$ cat src/rtl/load_buffer_pkg.sv
// Shared constants and types for the load path: widths, opcodes, size codes, queue entry.
package load_buffer_pkg;

    localparam int unsigned LBCount       = 8;
    localparam int unsigned LBWidth       = 3;
    localparam int unsigned ROBWidth      = 4;
    localparam int unsigned IDWidth       = 32;
    localparam int unsigned AddressWidth  = 32;
    localparam int unsigned InstTypeWidth = 6;

    // Width of the occupancy counter; needs one extra bit to represent a full queue.
    localparam int unsigned CountWidth = LBWidth + 1;

    typedef logic [InstTypeWidth-1:0] opcode_t;

    // Load opcodes are contiguous so range checks stay cheap.
    localparam opcode_t OpLB  = 6'd10;
    localparam opcode_t OpLH  = 6'd11;
    localparam opcode_t OpLW  = 6'd12;
    localparam opcode_t OpLBU = 6'd13;
    localparam opcode_t OpLHU = 6'd14;

    // Memory access size codes, shared with the store path.
    localparam logic [1:0] SizeByte = 2'b00;
    localparam logic [1:0] SizeHalf = 2'b01;
    localparam logic [1:0] SizeWord = 2'b10;

    typedef enum logic [1:0] {
        StIdle,
        StBusy,
        StDrain
    } lb_state_e;

    typedef struct packed {
        logic [AddressWidth-1:0] addr;
        logic [ROBWidth-1:0]     dest;
        opcode_t                 opcode;
    } lb_entry_t;

    function automatic logic is_load_op(opcode_t op);
        return (op >= OpLB) && (op <= OpLHU);
    endfunction

endpackage

$ cat src/rtl/load_buffer_if.sv
// Memory read channel between the load buffer (master) and the memory controller (slave).
interface load_buffer_if;
    import load_buffer_pkg::*;

    logic                    mem_req;
    logic [AddressWidth-1:0] mem_addr;
    logic [1:0]              mem_size;
    logic                    mem_done;
    logic [IDWidth-1:0]      mem_data;

    modport master (
        output mem_req,
        output mem_addr,
        output mem_size,
        input  mem_done,
        input  mem_data
    );

    modport slave (
        input  mem_req,
        input  mem_addr,
        input  mem_size,
        output mem_done,
        output mem_data
    );

endinterface

$ cat src/rtl/load_extend.sv
// Opcode-driven size encoding and sign/zero extension of right-aligned load data.
module load_extend
    import load_buffer_pkg::*;
(
    input  opcode_t            opcode_in,
    input  logic [IDWidth-1:0] data_in,
    output logic [IDWidth-1:0] result_out,
    output logic [1:0]         size_out,
    output logic               valid_out
);

    // Decode the opcode into an access size and the extended result.
    always_comb begin
        result_out = '0;
        size_out   = SizeWord;
        valid_out  = 1'b1;
        unique case (opcode_in)
            OpLB: begin
                result_out = {{(IDWidth-8){data_in[7]}}, data_in[7:0]};
                size_out   = SizeByte;
            end
            OpLH: begin
                result_out = {{(IDWidth-16){data_in[15]}}, data_in[15:0]};
                size_out   = SizeHalf;
            end
            OpLW: begin
                result_out = data_in;
                size_out   = SizeWord;
            end
            OpLBU: begin
                result_out = {{(IDWidth-8){1'b0}}, data_in[7:0]};
                size_out   = SizeByte;
            end
            OpLHU: begin
                result_out = {{(IDWidth-16){1'b0}}, data_in[15:0]};
                size_out   = SizeHalf;
            end
            default: begin
                valid_out = 1'b0;
            end
        endcase
    end

endmodule

$ cat src/rtl/load_buffer.sv
// In-order load queue: accepts resolved loads, issues one memory read at a time,
// extends the returned data and broadcasts it on the CDB load channel.
module load_buffer
    import load_buffer_pkg::*;
(
    input  logic                    clk_in,
    input  logic                    rst_in,
    input  logic                    rdy_in,
    output logic                    lbuffer_rs_rdy_out,
    input  logic                    addrunit_lbuffer_en_in,
    input  logic [AddressWidth-1:0] addrunit_lbuffer_addr_in,
    input  logic [ROBWidth-1:0]     addrunit_lbuffer_dest_in,
    input  opcode_t                 addrunit_lbuffer_opcode_in,
    input  logic                    rob_lbuffer_rst_in,
    load_buffer_if.master           mem,
    output logic [ROBWidth-1:0]     cdb_lbuffer_b_out,
    output logic [IDWidth-1:0]      cdb_lbuffer_result_out
);

    lb_entry_t               queue_q [LBCount];
    logic [LBWidth-1:0]      head_q, head_d;
    logic [LBWidth-1:0]      tail_q, tail_d;
    logic [CountWidth-1:0]   count_q, count_d;
    lb_state_e               state_q, state_d;
    logic                    req_q, req_d;
    logic [AddressWidth-1:0] addr_q, addr_d;
    logic [1:0]              size_q, size_d;
    logic [ROBWidth-1:0]     cdb_b_q, cdb_b_d;
    logic [IDWidth-1:0]      cdb_result_q, cdb_result_d;

    logic                    push;
    logic                    pop;
    logic                    flush;
    lb_entry_t               head_entry;
    logic [IDWidth-1:0]      ext_result;
    logic [1:0]              ext_size;
    logic                    ext_valid;
    logic [CountWidth-1:0]   free_slots;

    assign flush      = rob_lbuffer_rst_in;
    assign head_entry = queue_q[head_q];

    // The head entry drives both the issue size and the completion extension.
    load_extend u_load_extend (
        .opcode_in  (head_entry.opcode),
        .data_in    (mem.mem_data),
        .result_out (ext_result),
        .size_out   (ext_size),
        .valid_out  (ext_valid)
    );

    // Two free slots cover the load already in flight through the address unit.
    assign free_slots         = CountWidth'(LBCount) - count_q;
    assign lbuffer_rs_rdy_out = free_slots >= CountWidth'(2);

    assign mem.mem_req             = req_q;
    assign mem.mem_addr            = addr_q;
    assign mem.mem_size            = size_q;
    assign cdb_lbuffer_b_out       = cdb_b_q;
    assign cdb_lbuffer_result_out  = cdb_result_q;

    // Next-state logic for the issue FSM, queue pointers and broadcast.
    always_comb begin
        state_d      = state_q;
        req_d        = req_q;
        addr_d       = addr_q;
        size_d       = size_q;
        cdb_b_d      = '0;
        cdb_result_d = cdb_result_q;
        head_d       = head_q;
        tail_d       = tail_q;
        count_d      = count_q;
        push         = 1'b0;
        pop          = 1'b0;

        if (rdy_in) begin
            unique case (state_q)
                StIdle: begin
                    // Issue only from entries present at the start of the cycle.
                    if (!flush && (count_q != '0)) begin
                        req_d   = 1'b1;
                        addr_d  = head_entry.addr;
                        size_d  = ext_size;
                        state_d = StBusy;
                    end
                end
                StBusy: begin
                    if (mem.mem_done) begin
                        req_d   = 1'b0;
                        state_d = StIdle;
                        if (!flush) begin
                            cdb_b_d      = head_entry.dest;
                            cdb_result_d = ext_result;
                            pop          = 1'b1;
                        end
                    end else if (flush) begin
                        // The read is already out; wait for it and throw the data away.
                        state_d = StDrain;
                    end
                end
                StDrain: begin
                    if (mem.mem_done) begin
                        req_d   = 1'b0;
                        state_d = StIdle;
                    end
                end
                default: begin
                    state_d = StIdle;
                end
            endcase

            push = addrunit_lbuffer_en_in && !flush && (count_q < CountWidth'(LBCount));

            if (flush) begin
                head_d  = '0;
                tail_d  = '0;
                count_d = '0;
            end else begin
                head_d  = head_q + LBWidth'(pop);
                tail_d  = tail_q + LBWidth'(push);
                count_d = count_q + CountWidth'(push) - CountWidth'(pop);
            end
        end
    end

    // Control and output registers with synchronous reset.
    always_ff @(posedge clk_in) begin
        if (rst_in) begin
            state_q      <= StIdle;
            head_q       <= '0;
            tail_q       <= '0;
            count_q      <= '0;
            req_q        <= 1'b0;
            addr_q       <= '0;
            size_q       <= '0;
            cdb_b_q      <= '0;
            cdb_result_q <= '0;
        end else begin
            state_q      <= state_d;
            head_q       <= head_d;
            tail_q       <= tail_d;
            count_q      <= count_d;
            req_q        <= req_d;
            addr_q       <= addr_d;
            size_q       <= size_d;
            cdb_b_q      <= cdb_b_d;
            cdb_result_q <= cdb_result_d;
        end
    end

    // Queue storage; entries need no reset since count gates every read.
    always_ff @(posedge clk_in) begin
        if (!rst_in && push) begin
            queue_q[tail_q] <= '{addr:   addrunit_lbuffer_addr_in,
                                 dest:   addrunit_lbuffer_dest_in,
                                 opcode: addrunit_lbuffer_opcode_in};
        end
    end

    // Simulation checks for protocol violations and non-load opcodes.
    always_ff @(posedge clk_in) begin
        if (!rst_in && rdy_in) begin
            assert (!(addrunit_lbuffer_en_in && !flush && (count_q == CountWidth'(LBCount))))
                else $error("load_buffer: enqueue while full, entry dropped");
            if (state_q == StBusy && mem.mem_done && !flush) begin
                assert (ext_valid && is_load_op(head_entry.opcode))
                    else $error("load_buffer: completing entry with non-load opcode");
            end
        end
    end

endmodule

$ cat src/flat_wrapper.sv
// flat-port wrapper written by rule: the top's interface ports become plain ports
module load_buffer_flat import load_buffer_pkg::*;
  (clk_in, rst_in, rdy_in, lbuffer_rs_rdy_out, addrunit_lbuffer_en_in, addrunit_lbuffer_addr_in, addrunit_lbuffer_dest_in, addrunit_lbuffer_opcode_in, rob_lbuffer_rst_in, cdb_lbuffer_b_out, cdb_lbuffer_result_out, mem_mem_req, mem_mem_addr, mem_mem_size, mem_mem_done, mem_mem_data);
  load_buffer_if mem_i ();
  input  logic clk_in;
  input  logic rst_in;
  input  logic rdy_in;
  output logic lbuffer_rs_rdy_out;
  input  logic addrunit_lbuffer_en_in;
  input  logic [AddressWidth-1:0] addrunit_lbuffer_addr_in;
  input  logic [ROBWidth-1:0] addrunit_lbuffer_dest_in;
  input  opcode_t addrunit_lbuffer_opcode_in;
  input  logic rob_lbuffer_rst_in;
  output logic [ROBWidth-1:0] cdb_lbuffer_b_out;
  output logic [IDWidth-1:0] cdb_lbuffer_result_out;
  output wire logic [$bits(mem_i.mem_req)-1:0] mem_mem_req;
  output wire logic [$bits(mem_i.mem_addr)-1:0] mem_mem_addr;
  output wire logic [$bits(mem_i.mem_size)-1:0] mem_mem_size;
  input wire logic [$bits(mem_i.mem_done)-1:0] mem_mem_done;
  input wire logic [$bits(mem_i.mem_data)-1:0] mem_mem_data;
  assign mem_mem_req = mem_i.mem_req;
  assign mem_mem_addr = mem_i.mem_addr;
  assign mem_mem_size = mem_i.mem_size;
  assign mem_i.mem_done = mem_mem_done;
  assign mem_i.mem_data = mem_mem_data;
  load_buffer u_core (.clk_in(clk_in), .rst_in(rst_in), .rdy_in(rdy_in), .lbuffer_rs_rdy_out(lbuffer_rs_rdy_out), .addrunit_lbuffer_en_in(addrunit_lbuffer_en_in), .addrunit_lbuffer_addr_in(addrunit_lbuffer_addr_in), .addrunit_lbuffer_dest_in(addrunit_lbuffer_dest_in), .addrunit_lbuffer_opcode_in(addrunit_lbuffer_opcode_in), .rob_lbuffer_rst_in(rob_lbuffer_rst_in), .mem(mem_i), .cdb_lbuffer_b_out(cdb_lbuffer_b_out), .cdb_lbuffer_result_out(cdb_lbuffer_result_out));
endmodule
$ cat config.mk
export PLATFORM = ihp-sg13g2
export DESIGN_NAME = load_buffer_flat
export DESIGN_NICKNAME = d
export VERILOG_FILES = /design/src/rtl/load_buffer_pkg.sv /design/src/rtl/load_buffer_if.sv /design/src/rtl/load_extend.sv /design/src/rtl/load_buffer.sv /design/src/flat_wrapper.sv
export SDC_FILE = /design/constraint.sdc
export NUM_CORES = 1
export LEC_CHECK = 0
export ABC_AREA = 0
export BUFFER_PORTS_ARGS = -buffer_cell sg13g2_buf_2
export CAP_MARGIN = 5
export CORE_MARGIN = 17
export CORE_UTILIZATION = 30
export CTS_CLUSTER_SIZE = 8
export DETAILED_ROUTE_END_ITERATION = 8
export GPL_ROUTABILITY_DRIVEN = 0
export PLACE_DENSITY = 0.46
export SYNTH_ARGS = -nofsm -noshare
export SYNTH_HDL_FRONTEND = slang
export SYNTH_SLANG_ARGS = --single-unit
$ cat constraint.sdc
create_clock -name clk_in -period 2.05 [get_ports clk_in]
set_input_delay 0.1025 -clock clk_in [delete_from_list [all_inputs] [get_ports clk_in]]
set_output_delay 0.1025 -clock clk_in [all_outputs]
set_load 0.05 [all_outputs]
$ cat ihp-sg13g2_excerpts/config.mk
# From ihp-sg13g2/config.mk (excerpt)
# The design's config.mk overrides what is set with ?=.
export DONT_USE_CELLS += \
sg13g2_lgcp_1 \
sg13g2_sighold \
sg13g2_slgcp_1 \
sg13g2_dfrbp_2
export IO_PLACER_V ?= Metal2
export IO_PLACER_H ?= Metal3
export MIN_ROUTING_LAYER    ?= Metal2
export MAX_ROUTING_LAYER    ?= Metal5
$ cat ihp-sg13g2_excerpts/tech.lef
# From ihp-sg13g2/lef/sg13g2_tech.lef (excerpt)
LAYER Metal1
  TYPE ROUTING ;
  DIRECTION HORIZONTAL ;
  PITCH 0.42 ;
  WIDTH 0.16 ;
END Metal1
LAYER Metal2
  TYPE ROUTING ;
  DIRECTION VERTICAL ;
  PITCH 0.48 ;
  WIDTH 0.20 ;
END Metal2
LAYER Metal3
  TYPE ROUTING ;
  DIRECTION HORIZONTAL ;
  PITCH 0.42 ;
  WIDTH 0.20 ;
END Metal3
LAYER Metal4
  TYPE ROUTING ;
  DIRECTION VERTICAL ;
  PITCH 0.48 ;
  WIDTH 0.20 ;
END Metal4
LAYER Metal5
  TYPE ROUTING ;
  DIRECTION HORIZONTAL ;
  PITCH 0.42 ;
  WIDTH 0.20 ;
END Metal5
# From ihp-sg13g2/lef/sg13g2_stdcell.lef (excerpt)
SITE CoreSite
  CLASS CORE ;
  SIZE 0.48 BY 3.78 ;
END CoreSite
$ cat ihp-sg13g2_excerpts/setRC.tcl
# From ihp-sg13g2/setRC.tcl (excerpt)
# kohm/um and pF/um, for estimates until the routed wires are extracted.
set_layer_rc -layer Metal2 -resistance 2.53519E-03 -capacitance 1.69121E-04
set_layer_rc -layer Metal3 -resistance 1.54329E-03 -capacitance 1.82832E-04
set_layer_rc -layer Metal4 -resistance 6.31424E-04 -capacitance 1.66454E-04
set_layer_rc -layer Metal5 -resistance 6.84051E-04 -capacitance 8.57431E-05
set_wire_rc -signal -resistance 2.07259E-03 -capacitance 1.73072E-04
set_wire_rc -clock -resistance 2.48603E-03 -capacitance 1.44812E-04
$ cat ihp-sg13g2_excerpts/cells.lib
/* An excerpt, not the whole library; the values are those that the flow read. Cells: for some kinds
   of gate, the type with the most instances after synthesis of the first run. It also covers part
   of the worst setup path after synthesis of the first run. Delay tables are given for some arcs of
   that path, cut to the rows and columns near its slews and loads. Where several tables fit an
   arc's edges, the slowest sets its delay; tables that set no delay on this path are left out.
   Everything else is left out. */
/* ihp-sg13g2/lib/sg13g2_stdcell_typ_1p20V_25C.lib */
library (sg13g2_stdcell_typ_1p20V_25C) {
  delay_model : table_lookup;
  capacitive_load_unit (1,pf);
  leakage_power_unit : "1pW";
  time_unit : "1ns";
  voltage_unit : "1V";
  nom_temperature : 25;
  nom_voltage : 1.2;
  operating_conditions (sg13g2_stdcell_typ_1p20V_25C) {
    process : 1;
    temperature : 25;
    voltage : 1.2;
  }
  lu_table_template (TIMING_DELAY_7x7ds1) {
    variable_1 : input_net_transition;
    variable_2 : total_output_net_capacitance;
  }
  cell (sg13g2_buf_4) {
    area : 14.5152;
    pin (X) {
      direction : "output";
      function : "A";
      max_capacitance : 1.2;
      timing () {
        related_pin : "A";
        timing_sense : positive_unate;
        timing_type : combinational;
        cell_fall (TIMING_DELAY_7x7ds1) {
          index_1 ("0.0186, 0.0966");
          index_2 ("0.001, 0.0936");
          values ( \
            "0.0624446, 0.126646", \
            "0.0998451, 0.165055" \
          );
        }
      }
    }
    pin (A) {
      direction : "input";
      capacitance : 0.00370215;
      rise_capacitance : 0.0038592;
      fall_capacitance : 0.00354511;
    }
  }
  cell (sg13g2_dfrbpq_1) {
    area : 48.9888;
    cell_leakage_power : 510.516;
    pin (Q) {
      direction : "output";
      function : "IQ";
      max_capacitance : 0.3;
      timing () {
        related_pin : "CLK";
        timing_sense : non_unate;
        timing_type : rising_edge;
        cell_rise (TIMING_DELAY_7x7ds1) {
          index_1 ("0.0186, 0.0966");
          index_2 ("0.001, 0.0234, 0.039");
          values ( \
            "0.156312, 0.221556, 0.264872", \
            "0.193883, 0.259702, 0.303134" \
          );
        }
      }
    }
    pin (CLK) {
      direction : "input";
      capacitance : 0.00276968;
      rise_capacitance : 0.00296935;
      fall_capacitance : 0.00253673;
    }
    pin (D) {
      direction : "input";
      capacitance : 0.00141962;
      rise_capacitance : 0.00140953;
      fall_capacitance : 0.00142972;
    }
    pin (RESET_B) {
      direction : "input";
      capacitance : 0.00508666;
      rise_capacitance : 0.00509659;
      fall_capacitance : 0.00507838;
    }
    ff (IQ,IQN) {
      clear : "RESET_B'";
      clocked_on : "CLK";
      next_state : "D";
    }
  }
  cell (sg13g2_mux2_1) {
    area : 18.144;
    cell_leakage_power : 246.339;
    pin (X) {
      direction : "output";
      function : "(!S*A0)+(S*A1)";
      max_capacitance : 0.3;
      timing () {
        related_pin : "S";
        timing_sense : negative_unate;
        timing_type : combinational;
        when : "(A0 * !A1)";
        cell_fall (TIMING_DELAY_7x7ds1) {
          index_1 ("0.0186, 0.0966");
          index_2 ("0.001, 0.0234");
          values ( \
            "0.138607, 0.204684", \
            "0.171992, 0.237997" \
          );
        }
      }
    }
    pin (A0) {
      direction : "input";
      capacitance : 0.00278055;
      rise_capacitance : 0.00282301;
      fall_capacitance : 0.00273808;
    }
    pin (A1) {
      direction : "input";
      capacitance : 0.00288461;
      rise_capacitance : 0.0029269;
      fall_capacitance : 0.00284232;
    }
    pin (S) {
      direction : "input";
      capacitance : 0.00505031;
      rise_capacitance : 0.00509659;
      fall_capacitance : 0.00500403;
    }
  }
  cell (sg13g2_nor2_1) {
    area : 7.2576;
    cell_leakage_power : 82.9235;
    pin (Y) {
      direction : "output";
      function : "!(A+B)";
      max_capacitance : 0.3;
    }
    pin (A) {
      direction : "input";
      capacitance : 0.00304068;
      rise_capacitance : 0.00301218;
      fall_capacitance : 0.00306918;
    }
    pin (B) {
      direction : "input";
      capacitance : 0.00291906;
      rise_capacitance : 0.00299277;
      fall_capacitance : 0.00284534;
    }
  }
  cell (sg13g2_nor3_2) {
    area : 16.3296;
    pin (Y) {
      direction : "output";
      function : "!(A+B+C)";
      max_capacitance : 0.6;
      timing () {
        related_pin : "C";
        timing_sense : negative_unate;
        timing_type : combinational;
        cell_rise (TIMING_DELAY_7x7ds1) {
          index_1 ("0.0186, 0.0966, 0.174");
          index_2 ("0.001, 0.0468, 0.078");
          values ( \
            "0.0462979, 0.253526, 0.390759", \
            "0.0695274, 0.282839, 0.420789", \
            "0.0837911, 0.313448, 0.451341" \
          );
        }
      }
    }
    pin (A) {
      direction : "input";
      capacitance : 0.00575969;
      rise_capacitance : 0.00569391;
      fall_capacitance : 0.00582547;
    }
    pin (B) {
      direction : "input";
      capacitance : 0.0057518;
      rise_capacitance : 0.00575015;
      fall_capacitance : 0.00575344;
    }
    pin (C) {
      direction : "input";
      capacitance : 0.00557185;
      rise_capacitance : 0.00574315;
      fall_capacitance : 0.00540054;
    }
  }
}
# Word-level counts from Yosys, hierarchy flattened
# Memory sizes are Yosys's and may differ from the RTL's. A register that Yosys moved wholly into a read port is not among the register bits.
# Cells that the tools add are included.
# totals
ramBits,336
n_memories,1
wordCells,71
out_inout_bits,72
regBits,83
# memory_table
memory,depth,width,rd,rd_ports_with_merged_regs,wr,line_no,text
u_core.queue_q,8,42,1,1,1,load_buffer.sv:20,lb_entry_t queue_q [LBCount];
# classes
order_cmp,2
mux,22
add_sub_neg,5
eq_ne,11
reduce_logical,17
bitwise_logic,4
# ops
operator,count
one-hot mux 32 bit (5 select lines),1
"equality test 6 x 4 -> 1 bit, second input constant",5
two-way mux 3 bit,4
AND reduction 4 bit,3
two-way mux 1 bit,9
two-way mux 2 bit,4
adder 3 x 1 -> 3 bit,2
one-hot mux 2 bit (3 select lines),1
OR reduction 2 bit,3
OR reduction 5 bit,1
adder 4 x 1 -> 4 bit,1
">= comparator 4 x 2 -> 1 bit, second input constant",1
logical AND 1 bit,4
"< comparator 4 bit, second input constant",1
two-way mux 4 bit,1
"!= test 2 x 1 -> 1 bit, second input constant",2
inverter 1 bit,4
one-hot mux 2 bit (2 select lines),1
nonzero test 4 bit,1
subtractor 4 x 1 -> 4 bit,1
"subtractor 4 bit, first input constant",1
"!= test 3 bit, second input constant",1
AND reduction 3 bit,1
"equality test 2 x 1 -> 1 bit, second input constant",1
6 further kinds,7

# Depth between registers and ports, before layout
# Gate-level depths: netlist of the first run.
# depth
ltp_word,8
depth_mapped,10

# Cells and area by module
# From an unflattened synthesis of the first run, not the netlist that was laid out.
# unflattened
cells_unflattened,1411
area_unflattened_um2,35757.9
# by_module_without_submodules
mod,cells_per_inst,area_each_um2,n_inst
load_buffer,1338,34892.7,1
load_extend,73,865.2,1

# Worst setup path before layout of the first run
# OpenSTA, ideal clock, no wires.
# synth_timing
path_kind,register to register
start,reg (tool-made name)
end,"reg u_core.cdb_result_q[25], in the netlist u_core.cdb_lbuffer_result_out[25]"
setup_ns,0.138
path_slack_ns,0.592
stages_incl_launch_ff,10
required_ns,1.912
t_arrival_ns,1.320
path_buffers,3
cell_sequence,dfrbpq_1 > buf_16 > mux2_1 > mux4_1 > buf_4 > nand2b_2 > nor3_2 > buf_8 > nand2_2 > a221oi_1
# synth_rtl
item,line_no,text
"end signal, assigned",load_buffer.sv:147,cdb_result_q <= cdb_result_d;
"end, declared",load_buffer.sv:29,"logic [IDWidth-1:0] cdb_result_q, cdb_result_d;"

# Cells and area after synthesis of the first run, for the excerpt's cell types
# synth_cells_by_type
lib_cell,count,total_area_um2
dfrbpq_1,422,20673.3
mux2_1,342,6205.2
nor2_1,100,725.8
buf_4,12,174.2
nor3_2,2,32.7
other types (30),517,6961.1
total,1395,34772.2

# Worst setup path after synthesis of the first run, arc by arc
# OpenSTA, ideal clock, no wires.
# synth_launch
path_kind,register to register
launch_clk_at_ns,0.0000
# synth_arcs
lib_cell,pins,edge_in_out,in_slew_ns,load_pF,cell_delay_ns
dfrbpq_1,CLK to Q,rise to rise,0.0000,0.0173,0.1948
buf_16,A to X,rise to rise,0.0798,0.0674,0.0989
mux2_1,S to X,rise to fall,0.0332,0.0028,0.1502
mux4_1,A3 to X,fall to fall,0.0348,0.0036,0.1872
buf_4,A to X,fall to fall,0.0402,0.0212,0.0868
nand2b_2,A_N to Y,fall to fall,0.0317,0.0113,0.1140
nor3_2,C to Y,fall to rise,0.0541,0.0273,0.1774
buf_8,A to X,rise to rise,0.2057,0.0595,0.1497
nand2_2,B to Y,rise to fall,0.0500,0.0030,0.0476
a221oi_1,B2 to Y,fall to rise,0.0248,0.0014,0.1133
# synth_capture
t_arrival_ns,1.3198
required_ns,1.9118
path_slack_ns,0.5919

==> results of run 1 <==
placed cells by master, fill, tap and decap left out, types with 3 or more instances in the layout:
cell type	count
nor2_1	100
buf_16	65
a21oi_1	82
tiehi	422
nand2_1	22
nand3_1	6
a221oi_1	24
buf_4	3
nor3_1	15
mux2_1	342
dlygate4sd3_1	39
buf_2	186
nor2b_1	52
inv_1	33
dfrbpq_1	422
a22oi_1	20
o21ai_1	13
mux4_1	78
nand2_2	10
buf_1	102
layout make-up:
class	instances	area, um2	share of cell area
clock buffer	65	2948	0.06921
clock inverter	1	7.258	0.0001704
inverter	33	179.6	0.004217
multi-input combinational	788	12570	0.2952
sequential	422	20670	0.4853
tie	422	3063	0.07189
timing repair buffer	332	3155	0.07407
worst reg2reg max path, stage by stage (launching register included):
cell      delay (ns)
dfrbpq_1        0.19
buf_1           0.20
nor2b_1         0.15
a22oi_1         0.10
mux4_1          0.32
nor3_2          0.33
buf_8           0.18
nand2_2         0.05
a221oi_1        0.14
cell families after synthesis:
kind of cell	share of synthesized area
DFF	0.5945
muxes	0.2639
and+or+nand+nor	0.05421
buffers and inverters	0.04367
AOI/OAI and AO/OA	0.04261
xor gates and xnor gates	0.0008349
other	0.0002087
power by group:
group,switching [mW],internal [mW],total [mW]
clock,2.46,4.61,7.07
combinational,0.444,0.569,1.01
sequential,0.112,11.6,11.7
timing repair:
action,CTS,global route
hold buffers,39,0
endpoints found under the setup margin,0,0
hold endpoints to repair,51,0
stage by stage:
| stage | util | hold WS [ns] |
|---|---|---|
| 2_1_floorplan | - | 0.2130 |
| 3_3_place_gp | 0.3412 | 0.2846 |
| 3_5_place_dp | 0.3412 | 0.2872 |
| 4_1_cts | 0.3726 | 0.0001208 |
| 5_1_grt | 0.3726 | 0.008486 |
| 6_report | 0.3726 | 0.06125 |
worst max path at each step:
stage	end	cells after the start	slack, ns	start
2_1_floorplan	u_core.cdb_lbuffer_result_out[25]$_SDFFE_PP0P_	9	0.59	flop
3_3_place_gp	u_core.mem.mem_addr[22]$_SDFFE_PP0P_	9	0.22	flop
3_5_place_dp	u_core.cdb_lbuffer_result_out[22]$_SDFFE_PP0P_	8	0.20	flop
4_1_cts	u_core.mem.mem_addr[16]$_SDFFE_PP0P_	9	0.20	flop
5_1_grt	u_core.cdb_lbuffer_result_out[22]$_SDFFE_PP0P_	8	0.07	flop
6_report	u_core.cdb_lbuffer_result_out[25]$_SDFFE_PP0P_	8	0.24	flop
routing by layer:
layer,global-route usage,wire (um)
Metal5,0,0
Metal3,0.1120,33550
Metal2,0.1322,32460
Metal4,0,247
registers in the layout, indices dropped and copies added, names as in the netlist, named ones only:
signal,flops
u_core.mem.mem_req,1
u_core.cdb_lbuffer_b_out,4
u_core.count_q,4
u_core.tail_q,3
u_core.head_q,3
u_core.cdb_lbuffer_result_out,32
u_core.mem.mem_addr,32
u_core.state_q,2
u_core.queue_q,336
u_core.mem.mem_size,2
==> reports/summary.txt, run 1 <==
CTS buffer count - 62
fin area - 42600 um2
TAP cells - 0
fin nets - 2141
DRC violations left - 0
critical path type - reg2reg
Slowest cell on crit path - nor3_2
grt ovf - 0
Startpoint Class - flop
Max Root-Sink Buffers - 3
htree depth - 3
CTS resizes - 0
Synth Area per Inst - 24.93 um2
area leader, netlist - dfrbpq_1
CP Capture Type - flop
final non-filler cell total - 2063
Final Slew Violations - 0
FF-to-FF path depth - 8
# Max-Cap Violations - 0
Post-DP HPWL - 47950 um
DP Worst Slack - 0.2035 ns
CP delay by family, top - simple AND/OR/NAND/NOR gates
post-synthesis cell count - 1395
drt initial violations - 319
num rows - 89
fmax - 552.5 MHz
ratio of cells with drive above 1 in the final layout - 0.1328
post-synth top area share - 0.5945
unrepaired setup endpoints after global routing - no
Initial Util - 0.3041
post-layout min period - 1.810 ns
Power Dens Cells - 464.4 nW/um2
First-pass DRT Iterations - 4
final wirelength - 66250 um
WL/cell - 32.11 um
Post-CTS Setup Inserts - 0
R2R setup slack - 0.24 ns
first-pass GRT wire length - 98550 um
Worst Skew - 0.006970 ns
Hold Path Stages - 2
critical path arrival - 1.96 ns
setup tns final - 0 ns
status - finished clean
leak pwr - 4737 nW
commonest cells in the netlist - dfrbpq_1, mux2_1, nor2_1
worst rel slew slack - 0.8214
# setup viols final - 0
Die Height - 374.5 um
Critical Path RT - 2.20 ns
Final Power - 19.78 mW
crit-path max cell delay - 0.33 ns
worst-path fanout max - 8
HP Start - addrunit_lbuffer_addr_in[26]
Clock Latency Late Sink - 0.29 ns
placed inst area - 39010 um2
worst setup margin - 0.2399 ns
Synth Cell Area - 34770 um2
Synth Flop Type - dfrbpq_1
Hold Path End - u_core.queue_q[2][36]$_DFFE_PP_
filler instances - 6940
placed cells - 1958
die extent in x - 374.5 um
initial antenna violation count - 0
port bufs - 151
max-fanout violation count - 0
vias per inst - 5.627
final hold violations - 0
slew of the pin with the lowest slew margin - 0.4478 ns
Antenna diodes - 0
Buf/Inv on CP - 2
Syn-to-layout area delta - 22.51%
Reg clk slew, reported paths - 0.02 ns
core area - 114300 um2
die area - 140200 um2
Peak VDD IR - 4.802 mV
Distinct cells, synth - 35
top-count cell post-synth - dfrbpq_1
overall routing resource usage - 0.06069
register area share after synthesis - 0.5945
largest net degree at the start of global routing - 9
Critical Path, Cell by Cell - buf_1 > nor2b_1 > a22oi_1 > mux4_1 > nor3_2 > buf_8 > nand2_2 > a221oi_1
IO Pins - 152
vias - 11610
HP Class - in2reg
#FFs+latches synth - 422
CTS tree - done
Critical R2R Capture - u_core.cdb_lbuffer_result_out[25]$_SDFFE_PP0P_
vias in the first global route - 12950
clk root buf - buf_16
synth top area cells - dfrbpq_1, mux2_1, mux4_1
Num Clock Sinks - 422
YS warnings - 1
period utilization - 0.8830
Routed Antenna Nets - 0
Power figures use the tool's default switching activity.
==> run 2: changes to the inputs <==
--- a/config.mk
+++ b/config.mk
@@ -6,14 +6,15 @@
 export NUM_CORES = 1
 export LEC_CHECK = 0
 export ABC_AREA = 0
-export BUFFER_PORTS_ARGS = -buffer_cell sg13g2_buf_2
 export CAP_MARGIN = 5
 export CORE_MARGIN = 17
 export CORE_UTILIZATION = 30
 export CTS_CLUSTER_SIZE = 8
 export DETAILED_ROUTE_END_ITERATION = 8
+export DONT_BUFFER_PORTS = 1
 export GPL_ROUTABILITY_DRIVEN = 0
-export PLACE_DENSITY = 0.46
+export MAX_ROUTING_LAYER = Metal4
+export PLACE_DENSITY = 0.45
 export SYNTH_ARGS = -nofsm -noshare
 export SYNTH_HDL_FRONTEND = slang
 export SYNTH_SLANG_ARGS = --single-unit
==> reports/summary.txt, run 2 (synthesis gave the netlist of run 1 again) <==
grt ovf - 0
IO Pins - 152
die extent in x - 374.5 um
final non-filler cell total - 1959
unrepaired setup endpoints after global routing - yes
core area - 114300 um2
status - finished clean
largest register by flop count - u_core.queue_q
Routed Antenna Nets - 0
Startpoint Class - flop
slew of the pin with the lowest slew margin - 0.5749 ns
# Max-Cap Violations - 0
vias in the first global route - 12670
final wirelength - 68480 um
first-pass GRT wire length - 99800 um
fin nets - 2036
Largest register FFs - 336
Num Clock Sinks - 422
Initial Util - 0.3041
HP Class - in2reg
DP Worst Slack - 0.1590 ns
Peak VDD IR - 4.842 mV
worst setup margin - 0.1305 ns
final hold violations - 0
CP Capture Type - flop
placed cells - 1792
CTS tree - done
First-pass DRT Iterations - 4
Syn-to-layout area delta - 20.88%
Post-DP HPWL - 47450 um
Max Root-Sink Buffers - 3
DRC violations left - 0
# setup viols final - 0
critical path arrival - 2.10 ns
htree depth - 3
clk root buf - buf_16
setup tns final - 0 ns
largest net degree at the start of global routing - 81
worst-path fanout max - 8
TAP cells - 0
R2R setup slack - 0.13 ns
Final Power - 19.82 mW
Reg clk slew, reported paths - 0.03 ns
post-layout min period - 1.920 ns
leak pwr - 4784 nW
Final Slew Violations - 0
max-fanout violation count - 0
critical path type - reg2reg
vias per inst - 5.801
fmax - 521.0 MHz
initial antenna violation count - 1
drt initial violations - 299
Clock Latency Late Sink - 0.30 ns
num rows - 89
die area - 140200 um2
worst rel slew slack - 0.7707
most common cell after layout, fill and taps aside - tiehi
CTS buffer count - 62
Die Height - 374.5 um
ratio of cells with drive above 1 in the final layout - 0.06486
period utilization - 0.9363
Critical Path RT - 2.23 ns
most frequent cells in the layout - tiehi, dfrbpq_1, mux2_1
Worst Skew - 0.006585 ns
overall routing resource usage - 0.08563
vias - 11360
Power Dens Cells - 471.6 nW/um2
port bufs - 0
WL/cell - 34.95 um
final hold slack - 0.07006 ns
-- run 2: cell types whose count changed in the layout (fill, tap and decap cells not counted), sizes merged --
cell / change
buf: -147
dlygate4sd3: +42
antennanp: +1
-- run 2: final timing paths --
kind / start / to / depth (start not counted)
setup / recovery: flop / u_core.cdb_lbuffer_result_out[19]$_SDFFE_PP0P_ / 10
hold / removal: rob_lbuffer_rst_in / u_core.count_q[0]$_SDFFE_PP0P_ / 4
setup reg to reg: flop / u_core.cdb_lbuffer_result_out[19]$_SDFFE_PP0P_ / 10
hold reg to reg: u_core.queue_q[5][3]$_DFFE_PP_ / u_core.queue_q[5][3]$_DFFE_PP_ / 1
-- run 2: critical path, stage by stage, from the launching register on --
cell and delay [ns]:
dfrbpq_2 0.24, buf_8 0.11, buf_1 0.07, nor2b_1 0.09
a22oi_1 0.06, mux4_1 0.27, nor3_2 0.15, a21oi_2 0.13
buf_1 0.15, a221oi_1 0.14, dlygate4sd3_1 0.40
-- run 2: area by class of cell --
class / count / area [um2]
clock inverters: 1 / 7.258
diodes: 1 / 5.443
multi-input cells: 788 / 12580
inverters: 33 / 179.6
tie cells: 422 / 3063
fillers: 6888 / 72290
clock buffers: 65 / 2948
repair buffers: 227 / 2576
flip-flops and latches: 422 / 20680
-- run 2: routing by layer --
metal	routed length, um	part of all wire	track usage	up-vias
Metal1	-	-	-	6105
Metal2	33730	0.49	0.1359	5224
Metal3	34550	0.50	0.1138	35
Metal4	200	0.0029	0	0
Metal5	0	0	-	-
-- run 2: timing repair --
item	in CTS	in global routing
hold buffers	81	0
setup buffers	0	5
hold endpoints to repair	422	0
resized for setup	0	6
endpoints found under the setup margin	0	11
-- run 2: power breakdown --
part           switching [mW]  internal (mW)
logic                   0.431          0.569
clock network            2.49           4.61
registers               0.136           11.6
-- run 2: through the flow --
stage               area [um2]    util
floorplan                37830       -
global placement         37570  0.3286
detailed placement       37570  0.3286
CTS                      41850  0.3661
global route             42030  0.3677
finish                   42030  0.3677
==> run 3: changes to the inputs <==
--- a/config.mk
+++ b/config.mk
@@ -13,6 +13,7 @@
 export DETAILED_ROUTE_END_ITERATION = 8
 export DONT_BUFFER_PORTS = 1
 export GPL_ROUTABILITY_DRIVEN = 0
+export HOLD_SLACK_MARGIN = 0.15
 export MAX_ROUTING_LAYER = Metal4
 export PLACE_DENSITY = 0.45
 export SYNTH_ARGS = -nofsm -noshare
==> reports/summary.txt, run 3 (synthesis gave the netlist of run 1 again) <==
status - finished clean
Startpoint Class - flop
worst-path fanout max - 8
DRC violations left - 0
ratio of cells with drive above 1 in the final layout - 0.06476
Metal4 Wirelength - 143 um
Post-DP HPWL - 47450 um
htree depth - 3
largest net degree at the start of global routing - 81
CTS buffer count - 62
overall routing resource usage - 0.08550
Peak VDD IR - 4.843 mV
initial antenna violation count - 1
final hold violations - 0
post-layout min period - 1.917 ns
Worst Skew - 0.006586 ns
Routed Antenna Nets - 0
First-pass DRT Iterations - 4
num rows - 89
Final Power - 19.83 mW
TAP cells - 0
final wirelength - 68350 um
unrepaired setup endpoints after global routing - yes
fin nets - 2039
CP Capture Type - flop
critical path arrival - 2.09 ns
leak pwr - 4783 nW
Critical Path RT - 2.23 ns
Clock Latency Late Sink - 0.30 ns
most frequent cells in the layout - tiehi, dfrbpq_1, mux2_1
slew of the pin with the lowest slew margin - 0.5897 ns
Reg clk slew, reported paths - 0.03 ns
critical path type - reg2reg
# Max-Cap Violations - 0
Initial Util - 0.3041
Multi-input gate area - 12580 um2
filler instances - 6886
placed inst area - 37570 um2
Max Root-Sink Buffers - 3
Final Slew Violations - 0
vias in the first global route - 12670
first-pass GRT wire length - 99690 um
max-fanout violation count - 0
fin area - 42070 um2
Largest register FFs - 336
most common cell after layout, fill and taps aside - tiehi
die extent in x - 374.5 um
vias per inst - 5.788
grt ovf - 0
routed wl Metal3 - 34420 um
vias - 11360
# setup viols final - 0
period utilization - 0.9350
Syn-to-layout area delta - 20.97%
Num Clock Sinks - 422
CTS tree - done
HP Class - in2reg
FF+latch area - 20680 um2
clk root buf - buf_16
port bufs - 0
IO Pins - 152
die area - 140200 um2
fmax - 521.7 MHz
worst rel slew slack - 0.7648
WL/cell - 34.84 um
Die Height - 374.5 um
drt initial violations - 313
largest register by flop count - u_core.queue_q
Power Dens Cells - 471.3 nW/um2
core area - 114300 um2
Metal2 wire length - 33790 um
## run 3: cell types whose count changed in the layout (fill, tap and decap cells not counted), sizes merged
cell,before,now
dlygate4sd3,81,82
buf,211,213
## run 3: metrics by stage
stage	TNS, ns	cells	hold WS [ns]	util	worst slack, ns
6_report	0	1962	0.2181	0.3679	0.1333
5_1_grt	-0.01847	1962	0.1750	0.3679	-0.01847
4_1_cts	0	1940	0.1607	0.3662	0.005816
3_5_place_dp	0	1792	0.2038	0.3286	0.1590
3_3_place_gp	0	1792	0.2015	0.3286	0.1433
2_1_floorplan	0	1816	0.2130	-	0.5919
## run 3: worst max-delay path, cell delays in order, from the launching register on
cell	delay (ns)
dfrbpq_2	0.24
buf_8	0.11
buf_1	0.07
nor2b_1	0.09
a22oi_1	0.06
mux4_1	0.27
nor3_2	0.15
a21oi_2	0.13
buf_1	0.14
a221oi_1	0.14
dlygate4sd3_1	0.40
## run 3: where the power goes
group | switching (mW) | internal, mW
logic | 0.432 | 0.570
registers | 0.135 | 11.6
clock network | 2.49 | 4.61
## run 3: layout make-up
class                           count  area share
Clock buffer                       65     0.07009
Tie cell                          422     0.07281
Sequential cell                   422      0.4915
Clock inverter                      1   0.0001725
Inverter                           33    0.004270
Antenna cell                        1   0.0001294
Multi-Input combinational cell    788      0.2990
Timing Repair Buffer              230     0.06198
## run 3: routing by layer
metal,vias to the layer above,share of wire,global-route usage
Metal1,6109,-,-
Metal3,28,0.50,0.1134
Metal2,5219,0.49,0.1358
Metal5,-,0,-
Metal4,0,0.0021,0
## run 3: path summary, 6_finish.rpt
check	startpoint	end	slack, ns	cells past startpoint
worst max register to register	flop	u_core.cdb_lbuffer_result_out[19]$_SDFFE_PP0P_	0.13	10
worst max-delay path	flop	u_core.cdb_lbuffer_result_out[19]$_SDFFE_PP0P_	0.13	10
worst min register to register	u_core.queue_q[5][3]$_DFFE_PP_	u_core.queue_q[5][3]$_DFFE_PP_	0.31	1
worst min-delay path	addrunit_lbuffer_en_in	u_core.count_q[1]$_SDFFE_PP0P_	0.22	5
## run 3: repair_timing
item | in CTS | in global routing
gates resized for setup | 0 | 6
setup buffers | 0 | 5
hold endpoints to repair | 422 | 0
setup endpoints to repair | 0 | 11
hold buffers | 82 | 0
